--- src/rtl/ahbl_master_arb2.sv ---
// Two-master AHB-Lite arbiter: instruction port (M0) and LSU port (M1) share one
// fabric master port. Losing or wait-stalled requests are captured in a per-master
// hold register and replayed; uncontended transfers pass straight through.
// Optional feature: define ARB_RR_EN for round-robin arbitration (default is
// fixed priority, M1 over M0).
module ahbl_master_arb2 #(
    parameter int AW = 32,
    parameter int DW = 32
) (
    input  logic          HCLK,
    input  logic          HRESETn,
    input  logic [AW-1:0] M0_HADDR,
    input  logic [1:0]    M0_HTRANS,
    input  logic          M0_HWRITE,
    input  logic [2:0]    M0_HSIZE,
    input  logic [DW-1:0] M0_HWDATA,
    output logic          M0_HREADY,
    output logic          M0_HRESP,
    output logic [DW-1:0] M0_HRDATA,
    output logic          M0_HGRANT,
    input  logic [AW-1:0] M1_HADDR,
    input  logic [1:0]    M1_HTRANS,
    input  logic          M1_HWRITE,
    input  logic [2:0]    M1_HSIZE,
    input  logic [DW-1:0] M1_HWDATA,
    output logic          M1_HREADY,
    output logic          M1_HRESP,
    output logic [DW-1:0] M1_HRDATA,
    output logic          M1_HGRANT,
    output logic [AW-1:0] S_HADDR,
    output logic [1:0]    S_HTRANS,
    output logic          S_HWRITE,
    output logic [2:0]    S_HSIZE,
    output logic [DW-1:0] S_HWDATA,
    input  logic          S_HREADY,
    input  logic          S_HRESP,
    input  logic [DW-1:0] S_HRDATA
);

    typedef enum logic [1:0] {
        ST_IDLE = 2'd0,
        ST_HELD = 2'd1,
        ST_DATA = 2'd2
    } state_e;

    state_e        state_q     [2];
    state_e        state_d     [2];
    logic [AW-1:0] holdAddr_q  [2];
    logic [AW-1:0] holdAddr_d  [2];
    logic [1:0]    holdTrans_q [2];
    logic [1:0]    holdTrans_d [2];
    logic          holdWrite_q [2];
    logic          holdWrite_d [2];
    logic [2:0]    holdSize_q  [2];
    logic [2:0]    holdSize_d  [2];
    logic          asel_q;
    logic          asel_d;
`ifdef ARB_RR_EN
    logic          lastWin_q;
    logic          lastWin_d;
`endif

    logic [AW-1:0] mAddr  [2];
    logic [1:0]    mTrans [2];
    logic          mWrite [2];
    logic [2:0]    mSize  [2];

    logic [1:0] mReady;
    logic [1:0] live;
    logic [1:0] held;
    logic [1:0] cand;
    logic [1:0] winIs;
    logic       winner;
    logic       sel;
    logic [1:0] slvTrans;

    assign mAddr[0]  = M0_HADDR;
    assign mAddr[1]  = M1_HADDR;
    assign mTrans[0] = M0_HTRANS;
    assign mTrans[1] = M1_HTRANS;
    assign mWrite[0] = M0_HWRITE;
    assign mWrite[1] = M1_HWRITE;
    assign mSize[0]  = M0_HSIZE;
    assign mSize[1]  = M1_HSIZE;

    // Per-master ready as seen by the master, and which masters want the bus now
    always_comb begin
        mReady = 2'b11;
        held   = 2'b00;
        live   = 2'b00;
        for (int i = 0; i < 2; i++) begin
            case (state_q[i])
                ST_HELD: begin
                    mReady[i] = 1'b0;
                    held[i]   = 1'b1;
                end
                ST_DATA: mReady[i] = S_HREADY;
                default: mReady[i] = 1'b1;
            endcase
            live[i] = mTrans[i][1] & mReady[i];
        end
    end

    assign cand = live | held;

    // Pick the winner among candidates; with no candidate the address owner stays parked
    always_comb begin
`ifdef ARB_RR_EN
        winner    = (cand[0] & cand[1]) ? ~lastWin_q : cand[1];
        lastWin_d = (S_HREADY & (|cand)) ? winner : lastWin_q;
`else
        winner    = cand[1];
`endif
        winIs  = {winner, ~winner};
        sel    = (S_HREADY & (|cand)) ? winner : asel_q;
        asel_d = sel;
    end

    // Per-master transitions: issue on a win, otherwise capture into the hold register
    always_comb begin
        for (int i = 0; i < 2; i++) begin
            state_d[i]     = state_q[i];
            holdAddr_d[i]  = holdAddr_q[i];
            holdTrans_d[i] = holdTrans_q[i];
            holdWrite_d[i] = holdWrite_q[i];
            holdSize_d[i]  = holdSize_q[i];
            case (state_q[i])
                ST_HELD: begin
                    if (S_HREADY & winIs[i]) begin
                        state_d[i] = ST_DATA;
                    end
                end
                default: begin
                    if (mReady[i]) begin
                        if (!live[i]) begin
                            state_d[i] = ST_IDLE;
                        end else if (S_HREADY & winIs[i]) begin
                            state_d[i] = ST_DATA;
                        end else begin
                            state_d[i]     = ST_HELD;
                            holdAddr_d[i]  = mAddr[i];
                            holdTrans_d[i] = mTrans[i];
                            holdWrite_d[i] = mWrite[i];
                            holdSize_d[i]  = mSize[i];
                        end
                    end
                end
            endcase
        end
    end

    // State, hold registers and arbitration memory; reset drops any held transfer
    always_ff @(posedge HCLK or negedge HRESETn) begin
        if (!HRESETn) begin
            for (int i = 0; i < 2; i++) begin
                state_q[i]     <= ST_IDLE;
                holdAddr_q[i]  <= '0;
                holdTrans_q[i] <= 2'b00;
                holdWrite_q[i] <= 1'b0;
                holdSize_q[i]  <= 3'b000;
            end
            asel_q <= 1'b0;
`ifdef ARB_RR_EN
            lastWin_q <= 1'b1;
`endif
        end else begin
            for (int i = 0; i < 2; i++) begin
                state_q[i]     <= state_d[i];
                holdAddr_q[i]  <= holdAddr_d[i];
                holdTrans_q[i] <= holdTrans_d[i];
                holdWrite_q[i] <= holdWrite_d[i];
                holdSize_q[i]  <= holdSize_d[i];
            end
            asel_q <= asel_d;
`ifdef ARB_RR_EN
            lastWin_q <= lastWin_d;
`endif
        end
    end

    // Slave address phase comes from the selected master's hold register or live bus
    always_comb begin
        if (held[sel]) begin
            S_HADDR  = holdAddr_q[sel];
            slvTrans = holdTrans_q[sel];
            S_HWRITE = holdWrite_q[sel];
            S_HSIZE  = holdSize_q[sel];
        end else begin
            S_HADDR  = mAddr[sel];
            slvTrans = mTrans[sel];
            S_HWRITE = mWrite[sel];
            S_HSIZE  = mSize[sel];
        end
    end

    assign S_HTRANS = HRESETn ? slvTrans : 2'b00;

    // Write data follows whichever master owns the data phase
    always_comb begin
        S_HWDATA = '0;
        if (state_q[1] == ST_DATA) begin
            S_HWDATA = M1_HWDATA;
        end else if (state_q[0] == ST_DATA) begin
            S_HWDATA = M0_HWDATA;
        end
    end

    assign M0_HREADY = mReady[0];
    assign M1_HREADY = mReady[1];
    assign M0_HRESP  = (state_q[0] == ST_DATA) & S_HRESP;
    assign M1_HRESP  = (state_q[1] == ST_DATA) & S_HRESP;
    assign M0_HRDATA = S_HRDATA;
    assign M1_HRDATA = S_HRDATA;
    assign M0_HGRANT = ~HRESETn | ~sel;
    assign M1_HGRANT = HRESETn & sel;

endmodule
--- config.mk ---
export PLATFORM = asap7
export DESIGN_NAME = ahbl_master_arb2
export DESIGN_NICKNAME = d
export VERILOG_FILES = /design/src/rtl/ahbl_master_arb2.sv
export SDC_FILE = /design/constraint.sdc
export NUM_CORES = 1
export LEC_CHECK = 0
export BUFFER_PORTS_ARGS = -buffer_cell BUFx4_ASAP7_75t_R
export CAP_MARGIN = 20
export CORE_UTILIZATION = 51
export CORNER = TC
export DETAILED_ROUTE_END_ITERATION = 7
export GPL_ROUTABILITY_DRIVEN = 0
export GPL_TIMING_DRIVEN = 0
export HOLD_SLACK_MARGIN = 3.0
export PLACE_DENSITY = 0.93
export SLEW_MARGIN = 20
export SYNTH_ARGS = -nofsm -noshare
export SYNTH_HDL_FRONTEND = slang
export SYNTH_SLANG_ARGS = --single-unit
--- constraint.sdc ---
# times in ps, capacitances in fF
create_clock -name HCLK -period 475 [get_ports HCLK]
set_input_delay 23.75 -clock HCLK [delete_from_list [all_inputs] [get_ports HCLK]]
set_output_delay 23.75 -clock HCLK [all_outputs]
set_load 5 [all_outputs]
==> qor.yml, run 1 <==
outcome: "complete, no violations"
drtPass1Iterations: 4
layout-drive-gt1-share_pct: 60.1
crit_required_ps: 451
drt_drc_violations_left: 0
syn_inst: 612
slew_viol_final: 0
vias: 8513
clkLatencyLatePin_ps: 65
multi_input_area_um2: 40.6
die_area_um2: 217
crit_type: "flop to output port"
syn_avg_cell_area_um2: 0.135
fin_crit_sh_pct: 92.3
post_drt_wl_per_cell_um: 2.22
seq_area_um2: 30.7
cts_buffers: 9
tightestPinTransition_ps: 232
worstPathMaxFanout: 10
rsz0062_at_grt: "no"
power_switching_mw: 0.350
netSwitchingFraction_pct: 38.7
power.total_mw: 0.904
core-area_um2: 158
max_freq_mhz: 2280
htree_levels: 3
slew_headroom_pct: 27.6
hold_ws_ps: 3.02
synth_top_cells_by_area: "DFFASRHQNx1 37%, OA211x2 11%, AO21x1 8.7%"
comb_power_share_pct: 54.9
synthDistinctLibCells: 26
die_w_um: 14.7
power_density_nw_per_um2: 6940
finalCriticalPeriod_ps: 438
synth_ff_type: "DFFASRHQNx1"
grt.total_usage_pct: 14.6
dp_hpwl_mm: 1.90
yosysMostFrequentCell: "BUFx2"
finClkSkew_ps: 3.77
fin_nets: 1309
cts_sinks: 81
netlist_top_cells_count: "89 x BUFx2, 82 x AO21x1, 81 x DFFASRHQNx1"
grt-ovfl-total: 0
p_leak_nw: 104
internal-power_mw: 0.554
ys_seq_area_share_pct: 37.2
finalHoldViolCount: 0
ys.warnings.count: 1
drtIter0Drc: 200
ir_worst_vdd_v: 0.00260
fillCellCount: 648
grt_max_degree: 85
setup_viol: 0
seqPwrFrac_pct: 29.6
ant_nets: 0
min_path_type: "input port to async pin"
cts_setup_buffers: 0
final.setup.worst_slack_ps: 36.8
grt_pass1_wl_mm: 3.96
die_y_um: 14.7
wirelength_mm: 2.73
clockRootBuffer: "BUFx4"
cp.arrival_ps: 414
pre_cts_ws_ps: 113
std_cell_rows: 46
start_util_pct: 52.4
boundaryPins: 316
clkPwrFrac_pct: 15.4
syn_area_um2: 82.6
async_flop_share_pct: 100
portBuffers: 282
cts_buffer_depth: 2
n_antenna_cell: 0
grt_pass1_vias: 7812
tns_ps: 0
area_growth_pct: 57.7
yosys.area.top_type: "DFFASRHQNx1"
clk_pin_slew_ps: 24
synth_top_area_share_pct: 37.2
endpoint_kind: "output port"
crit_path_start_kind: "flop"
maxCapViolations: 0
via_per_inst: 6.93
synth_seq_cells: 81
cts_tree: "built"
## area by class of cell
cell class	instances	area share, %
repair buffers	430	30.4
clock inverters	1	0.0560
plain buffers	114	8.09
well taps	92	2.06
multi-input cells	402	31.2
tie cells	81	2.72
inverters	14	0.526
flip-flops and latches	81	23.6
clock buffers	14	1.40
## layout by cell type, fill, tap and decap left out, types with 4 or more instances in the layout
master / Yosys / final
AND3x1: 7 / 7
NAND2x1: 80 / 80
OA211x2: 75 / 75
BUFx2: 89 / 237
BUFx3: 4 / 4
INVx2: 5 / 5
BUFx6f: 8 / 8
DFFASRHQNx1: 81 / 81
TIEHIx1: 1 / 81
OA21x2: 4 / 4
AO21x1: 82 / 82
AO32x1: 32 / 32
BUFx8: 0 / 4
BUFx4: 0 / 291
NOR2x1: 75 / 75
NOR2x2: 35 / 35
BUFx4f: 6 / 6
BUFx12f: 7 / 7
INVx1: 9 / 9
## final timing paths
kind / start / to / slack (ps) / depth (start not counted)
worst max-delay path: state_q[2]$_DFFE_PN0P_ / S_HTRANS[1] / 37 / 9
worst min-delay path: HRESETn / holdAddr_q[0]$_DFFE_PN0P_ / 3 / 2
worst max register to register: state_q[0]$_DFFE_PN0P_ / holdAddr_q[59]$_DFFE_PN0P_ / 160 / 8
worst min register to register: holdTrans_q[3]$_DFFE_PN0P_ / holdTrans_q[3]$_DFFE_PN0P_ / 71 / 2
max in group asynchronous: HRESETn / holdAddr_q[19]$_DFFE_PN0P_ / 404 / 2
min in group HCLK: M0_HADDR[1] / holdAddr_q[33]$_DFFE_PN0P_ / 5 / 3
## per-stage QoR
stage               instances  utilization [%]  cell area (um2)
detailed placement       1066             74.6              118
global route             1229             82.6              130
CTS                      1210             81.8              129
floorplan                 692                -             86.1
global placement         1066             74.6              118
finish                   1229             82.6              130
## sequential cells by signal, indices dropped and copies added, names as in the netlist
register	count
holdAddr_q	64
holdSize_q	6
holdTrans_q	4
state_q	4
holdWrite_q	2
asel_q	1
## logic make-up (layout without fill, tap and decap cells)
| group | Yosys count | after routing | synth area share (%) |
|---|---|---|---|
| other cells | 1 | 81 | 0.0529 |
| buf+inv | 128 | 573 | 13.6 |
| compound gates | 196 | 196 | 24.8 |
| simple gates | 206 | 206 | 24.4 |
| flops | 81 | 81 | 37.2 |
## critical path, cell delays in order, from the launching register on
cell and delay, ps:
DFFASRHQNx1 84, INVx2 23, AO21x1 29, AO21x1 35
AND2x4 34, INVx2 16, BUFx2 32, AO21x1 26
OA211x2 32, BUFx4 34
## what timing repair did
item,in CTS,in global routing
hold buffers,129,19
endpoints found under the hold margin,92,19
gates resized for setup,0,0
## power by group through the flow
stage | Sequential (mW) | Combinational (mW) | Clock, mW
after floorplan | 0.267 | 0.330 | 0
after global placement | 0.270 | 0.466 | 0
after detailed placement | 0.271 | 0.470 | 0
after CTS | 0.266 | 0.489 | 0.140
after global routing | 0.270 | 0.511 | 0.146
final | 0.268 | 0.496 | 0.140
## per-layer routing
| metal | up-vias | routed length [um] | GRT usage, % |
|---|---|---|---|
| M1 | 3020 | - | - |
| M2 | 4385 | 821 | 31.3 |
| M3 | 878 | 1300 | 28.3 |
| M4 | 230 | 377 | 5.39 |
| M5 | 0 | 226 | 6.81 |
| M6 | 0 | 0 | 0 |
| M7 | - | 0 | 0 |
Note: power is estimated with default switching activity, not from simulation.
==> run 2: changes to the inputs <==
CORE_UTILIZATION = 49   (was 51)
PLACE_DENSITY = 0.9   (was 0.93)
clock period = 492 ps   (was 475 ps; I/O delays follow)
==> run 2 against run 1 <==
  * Clock skew rose by 0.13 ps
  * Sequential power down 4%
  * First-iteration DRC count is 2.0% lower
  * Total power is 4.3% lower
  * Critical endpoint unchanged
  * Utilization shrank 2.9 points
  * Critical path depth unchanged
  * Worst setup slack gained 14 ps
  * Final cell count up 0.57%
  * Non-clock buffer count up 4
==> qor.yml, run 2 (synthesis gave the netlist of run 1 again) <==
outcome: "complete, no violations"
cts_tree: "built"
die_y_um: 15.0  # +1.7%
reg2regPathDepth: 8  # unchanged
start_util_pct: 50.4  # -2.0 points
n_antenna_cell: 0  # unchanged
largest_reg_flops: 64  # unchanged
regMostFlops: "holdAddr_q"
boundaryPins: 316  # unchanged
ant_nets: 0  # unchanged
grt_max_degree: 85  # unchanged
worstPathMaxFanout: 10  # unchanged
final_cell_mix: "291 x BUFx4, 242 x BUFx2, 82 x AO21x1"
tightestPinTransition_ps: 260  # +28.7 ps
wirelength_mm: 2.61  # -4.1%
dp_hpwl_mm: 1.87  # -1.3%
grt_pass1_vias: 7827  # +0.19%
mostFrequentLayoutCell: "BUFx4"
vias: 8389  # -1.5%
cpPeakStageDelay_ps: 87  # +2 ps
top_regs: "holdAddr_q x64, holdSize_q x6"
grt_pass1_wl_mm: 3.98  # +0.48%
cpMaxStageDelayCell: "DFFASRHQNx1"
finalCriticalPeriod_ps: 441
max_freq_mhz: 2270
power_density_nw_per_um2: 6630  # -4.5%
fin_crit_sh_pct: 89.6
worstPathCellList: "INVx2 > AO21x1 > AO21x1 > AND2x4 > INVx2 > BUFx2 > AO21x1 > OA211x2 > BUFx4"
htree_levels: 3  # unchanged
std_cell_rows: 47  # +2.2%
portBuffers: 282  # unchanged
tns_ps: 0  # unchanged
post_drt_wl_per_cell_um: 2.11  # -4.7%
maxCapViolations: 0  # unchanged
cts_buffers: 9  # unchanged
cts_sinks: 81  # unchanged
clkLatencyLatePin_ps: 65  # about the same
cts_hold_buf: 145  # +12%
core-area_um2: 164  # +3.9%
crit_required_ps: 467  # +16 ps
clk_pin_slew_ps: 24  # about the same
crit_top_cell: "AO21x1"
layout-drive-gt1-share_pct: 60.2  # +0.17 points
final_cell_area_um2: 131  # +0.21%
setup_viol: 0  # unchanged
fillCellCount: 722  # +11%
finClkSkew_ps: 3.91  # +0.134 ps
die_w_um: 15.0  # +1.7%
fin_nets: 1313  # +0.31%
cp.arrival_ps: 416  # +2 ps
p_leak_nw: 105  # +0.13%
die_area_um2: 225  # +3.5%
via_per_inst: 6.79  # -2.0%
slew_viol_final: 0  # unchanged
dp.cells: 1068  # +0.19%
min_path_type: "input port to async pin"
rsz0062_at_grt: "no"
drtPass1Iterations: 4  # unchanged
endpoint_kind: "output port"
cts_setup_buffers: 0  # unchanged
drt_drc_violations_left: 0  # unchanged
drtIter0Drc: 196  # -2.0%
grt-ovfl-total: 0  # unchanged
area_growth_pct: 58.0
grt.total_usage_pct: 13.8  # -0.77 points
cts-resized-gates: 0  # unchanged
final_cells: 1236  # +0.57%
crit_path_start_kind: "flop"
ir_worst_vdd_v: 0.00224  # -14%
cts_buffer_depth: 2  # unchanged
finalHoldViolCount: 0  # unchanged
placed_cell_area_um2: 118  # about the same
clockRootBuffer: "BUFx4"
slew_headroom_pct: 18.6  # -9.0 points
crit_type: "flop to output port"
-- run 2: changes by cell type in the layout (fill, tap and decap cells not counted) --
cell,change
BUFx10,+1
INVx3,+1
INVx5,+1
BUFx2,+5
BUFx8,-3
-- run 2: final cells by class --
class / instances / area [um2] / area share, %
plain buffers: 114 / 10.5 / 8.08
tie cells: 81 / 3.54 / 2.71
clock buffers: 13 / 1.57 / 1.21
repair buffers: 434 / 39.9 / 30.5
well taps: 94 / 2.74 / 2.10
clock inverters: 3 / 0.248 / 0.190
flip-flops and latches: 81 / 30.7 / 23.5
inverters: 14 / 0.685 / 0.525
multi-input cells: 402 / 40.6 / 31.1
-- run 2: metrics by stage --
step	setup slack, ps	power, mW	hold WS [ps]	utilization (%)
after floorplan	182	0.576	3.44	-
after global placement	130	0.711	54.3	71.8
after detailed placement	130	0.715	54.6	71.8
after CTS	53.7	0.863	3.02	79.4
after global routing	38.4	0.890	3.83	79.7
final	51.2	0.865	6.44	79.7
-- run 2: report_power, final --
part	internal, mW	total, mW	switching, mW
Combinational	0.241	0.477	0.237
Clock	0.0615	0.130	0.0684
Sequential	0.225	0.258	0.0330
-- run 2: worst paths after layout --
kind                                            start                          to  slack (ps)
max reg2reg                    state_q[0]$_DFFE_PN0P_  holdAddr_q[50]$_DFFE_PN0P_         175
max in group asynchronous                     HRESETn  holdAddr_q[29]$_DFFE_PN0P_         404
min reg2reg                holdTrans_q[3]$_DFFE_PN0P_  holdTrans_q[3]$_DFFE_PN0P_          71
min in group HCLK                            S_HREADY      state_q[3]$_DFFE_PN0P_           7
max                            state_q[2]$_DFFE_PN0P_                 S_HTRANS[1]          51
min                                           HRESETn   holdSize_q[1]$_DFFE_PN0P_           6
-- run 2: worst max-delay path, delay by kind of cell (launching register included) --
| kind | cells | cell delay [ps] |
|---|---|---|
| AOI/OAI and AO/OA | 4 | 122 |
| buffers and inverters | 4 | 103 |
| DFF | 1 | 87 |
| and+or+nand+nor | 1 | 33 |
-- run 2: routing by layer --
| metal | part of all wire, % | routed length (um) | GRT usage, % | up-vias |
|---|---|---|---|---|
| M1 | - | - | - | 3029 |
| M2 | 31 | 802 | 29.7 | 4292 |
| M3 | 47 | 1240 | 26.9 | 853 |
| M4 | 15 | 384 | 4.98 | 215 |
| M5 | 7.2 | 188 | 6.25 | 0 |
| M6 | 0 | 0 | 0 | 0 |
| M7 | 0 | 0 | 0 | - |
==> run 3: changes to the inputs <==
PLACE_DENSITY = 0.84   (was 0.9)
==> run 3 against run 2 <==
  * Critical endpoint is now S_HTRANS[0]
  * First-iteration DRC count up 30%
  * The run now ends with hold timing unresolved
  * Utilization is 0.098 points lower
  * Global-route usage is 0.77 points lower
  * Worst setup slack better by 6.9 ps
  * Worst hold slack lost 6.8 ps
==> qor.yml, run 3 (synthesis gave the netlist of run 1 again) <==
slew_headroom_pct: 28.0  # +9.4 points
finalHoldViolCount: 1  # +1
global_route.usage.m3_pct: 24.3  # -2.6 points
drt_drc_violations_left: 0  # unchanged
busiest_layer: "M2"
die_area_um2: 225  # unchanged
die_w_um: 15.0  # unchanged
outcome: "complete, but fails checks"
grt_pass1_vias: 7676  # -1.9%
wirelength_mm: 2.54  # -2.9%
layout-drive-gt1-share_pct: 60.2  # unchanged
grt_pass1_wl_mm: 3.81  # -4.2%
cts_sinks: 81  # unchanged
start_util_pct: 50.4  # unchanged
via_per_inst: 6.67  # -1.7%
finalCriticalPeriod_ps: 434  # -6.94 ps
drtIter0Drc: 254  # +30%
grt_use_m2_pct: 29.0  # -0.60 points
dp_hpwl_mm: 1.84  # -1.8%
worstPathMaxFanout: 10  # unchanged
violations: "hold timing"
crit_path_start_kind: "flop"
grt.total_usage_pct: 13.0  # -0.77 points
n_antenna_cell: 0  # unchanged
drtPass1Iterations: 6  # +2
slew_viol_final: 0  # unchanged
core-area_um2: 164  # unchanged
final_cell_mix: "291 x BUFx4, 242 x BUFx2, 82 x AO21x1"
grt_max_degree: 85  # unchanged
fin_crit_sh_pct: 88.2  # -1.4 points
area_growth_pct: 57.8
tightestPinTransition_ps: 230  # -30.1 ps
clockRootBuffer: "BUFx4"
top_regs: "holdAddr_q x64, holdSize_q x6"
largest_reg_flops: 64  # unchanged
min_path_type: "input port to async pin"
cpMaxStageDelayCell: "DFFASRHQNx1"
r2r_setup_slack_ps: 178  # +2 ps
cts_buffers: 9  # unchanged
power_density_nw_per_um2: 6560  # -1.0%
grt-ovfl-total: 0  # unchanged
grt_util_m4_pct: 4.68  # -0.30 points
fin_nets: 1313  # unchanged
worstPathCellList: "INVx2 > AO21x1 > AO21x1 > AND2x4 > INVx2 > BUFx2 > OA211x2 > OA21x2 > BUFx4"
crit_required_ps: 467  # about the same
clk_pin_slew_ps: 26  # +2 ps
endpoint_kind: "output port"
ant_nets: 0  # unchanged
cpPeakStageDelay_ps: 83  # -4 ps
cts-resized-gates: 0  # unchanged
max_freq_mhz: 2310  # +1.6%
post_drt_wl_per_cell_um: 2.05  # -2.9%
regMostFlops: "holdAddr_q"
final_util_pct: 79.6  # -0.098 points
setup_viol: 0  # unchanged
die_y_um: 15.0  # unchanged
power.total_mw: 0.856  # -1.1%
std_cell_rows: 47  # unchanged
portBuffers: 282  # unchanged
finClkSkew_ps: 4.02  # +0.115 ps
ir_worst_vdd_v: 0.00223  # -0.45%
maxCapViolations: 0  # unchanged
crit_type: "flop to output port"
cts_tree: "built"
mostFrequentLayoutCell: "BUFx4"
cp.arrival_ps: 409  # -7 ps
vias: 8249  # -1.7%
hold_ws_ps: -0.402  # -6.84 ps
boundaryPins: 316  # unchanged
tns_ps: 0  # unchanged
p_leak_nw: 104  # -0.25%
htree_levels: 3  # unchanged
clkLatencyLatePin_ps: 64  # about the same
rsz0062_at_grt: "no"
cts_buffer_depth: 2  # unchanged
==> run 3: changes by cell type in the layout (fill, tap and decap cells not counted) <==
cell	previous run	this run
BUFx8	1	0
INVx5	1	3
INVx3	2	1
INVx4	0	1
BUFx10	2	1
==> run 3: metrics by stage <==
| stage | setup WS [ps] | hold WS [ps] | instances | instance area [um2] |
|---|---|---|---|---|
| CTS | 59.6 | 3.03 | 1221 | 129 |
| finish | 58.2 | -0.402 | 1236 | 130 |
| global route | 43.4 | 5.59 | 1236 | 130 |
| detailed placement | 134 | 54.9 | 1068 | 118 |
| floorplan | 182 | 3.44 | 692 | 86.1 |
| global placement | 133 | 54.6 | 1068 | 118 |
==> run 3: worst max-delay path: cells and delay by family, from the launching register on <==
kind	cells	cell delay, ps
and+or+nand+nor	1	33
DFF	1	83
AOI/OAI and AO/OA	4	124
buffers and inverters	4	100
==> run 3: path summary, 6_finish.rpt <==
kind,startpoint,endpoint,cells past startpoint
min reg2reg,holdTrans_q[1]$_DFFE_PN0P_,holdTrans_q[1]$_DFFE_PN0P_,2
min,HRESETn,holdAddr_q[1]$_DFFE_PN0P_,2
max in group asynchronous,HRESETn,holdAddr_q[52]$_DFFE_PN0P_,2
max reg2reg,state_q[1]$_DFFE_PN0P_,holdAddr_q[23]$_DFFE_PN0P_,7
max,state_q[2]$_DFFE_PN0P_,S_HTRANS[0],9
min in group HCLK,S_HREADY,state_q[3]$_DFFE_PN0P_,4
==> run 3: report_power, final <==
group / leakage [nW] / internal [mW] / switching, mW
clock: 2.01 / 0.0491 / 0.0728
combinational: 88.4 / 0.241 / 0.235
sequential: 14.0 / 0.225 / 0.0334
total: 104 / 0.515 / 0.341
==> run 3: layout make-up <==
class / count / area, um2
Multi-Input combinational cell: 402 / 40.6
Timing Repair Buffer: 434 / 39.9
Fill cell: 745 / 33.4
Sequential cell: 81 / 30.7
Buffer: 114 / 10.5
Tie cell: 81 / 3.54
Tap cell: 94 / 2.74
Clock buffer: 11 / 1.20
Inverter: 14 / 0.685
Clock inverter: 5 / 0.467
==> run 3: timing repair <==
action                                 4_1_cts  5_1_grt
hold buffers                               137       15
setup buffers                                0        0
endpoints found under the hold margin      106       15
==> run 3: per-layer routing <==
| metal | wire, um | up-vias |
|---|---|---|
| M6 | 0 | 0 |
| M5 | 181 | 0 |
| M7 | 0 | - |
| M4 | 358 | 203 |
| M3 | 1190 | 784 |
| M2 | 813 | 4233 |
| M1 | - | 3029 |
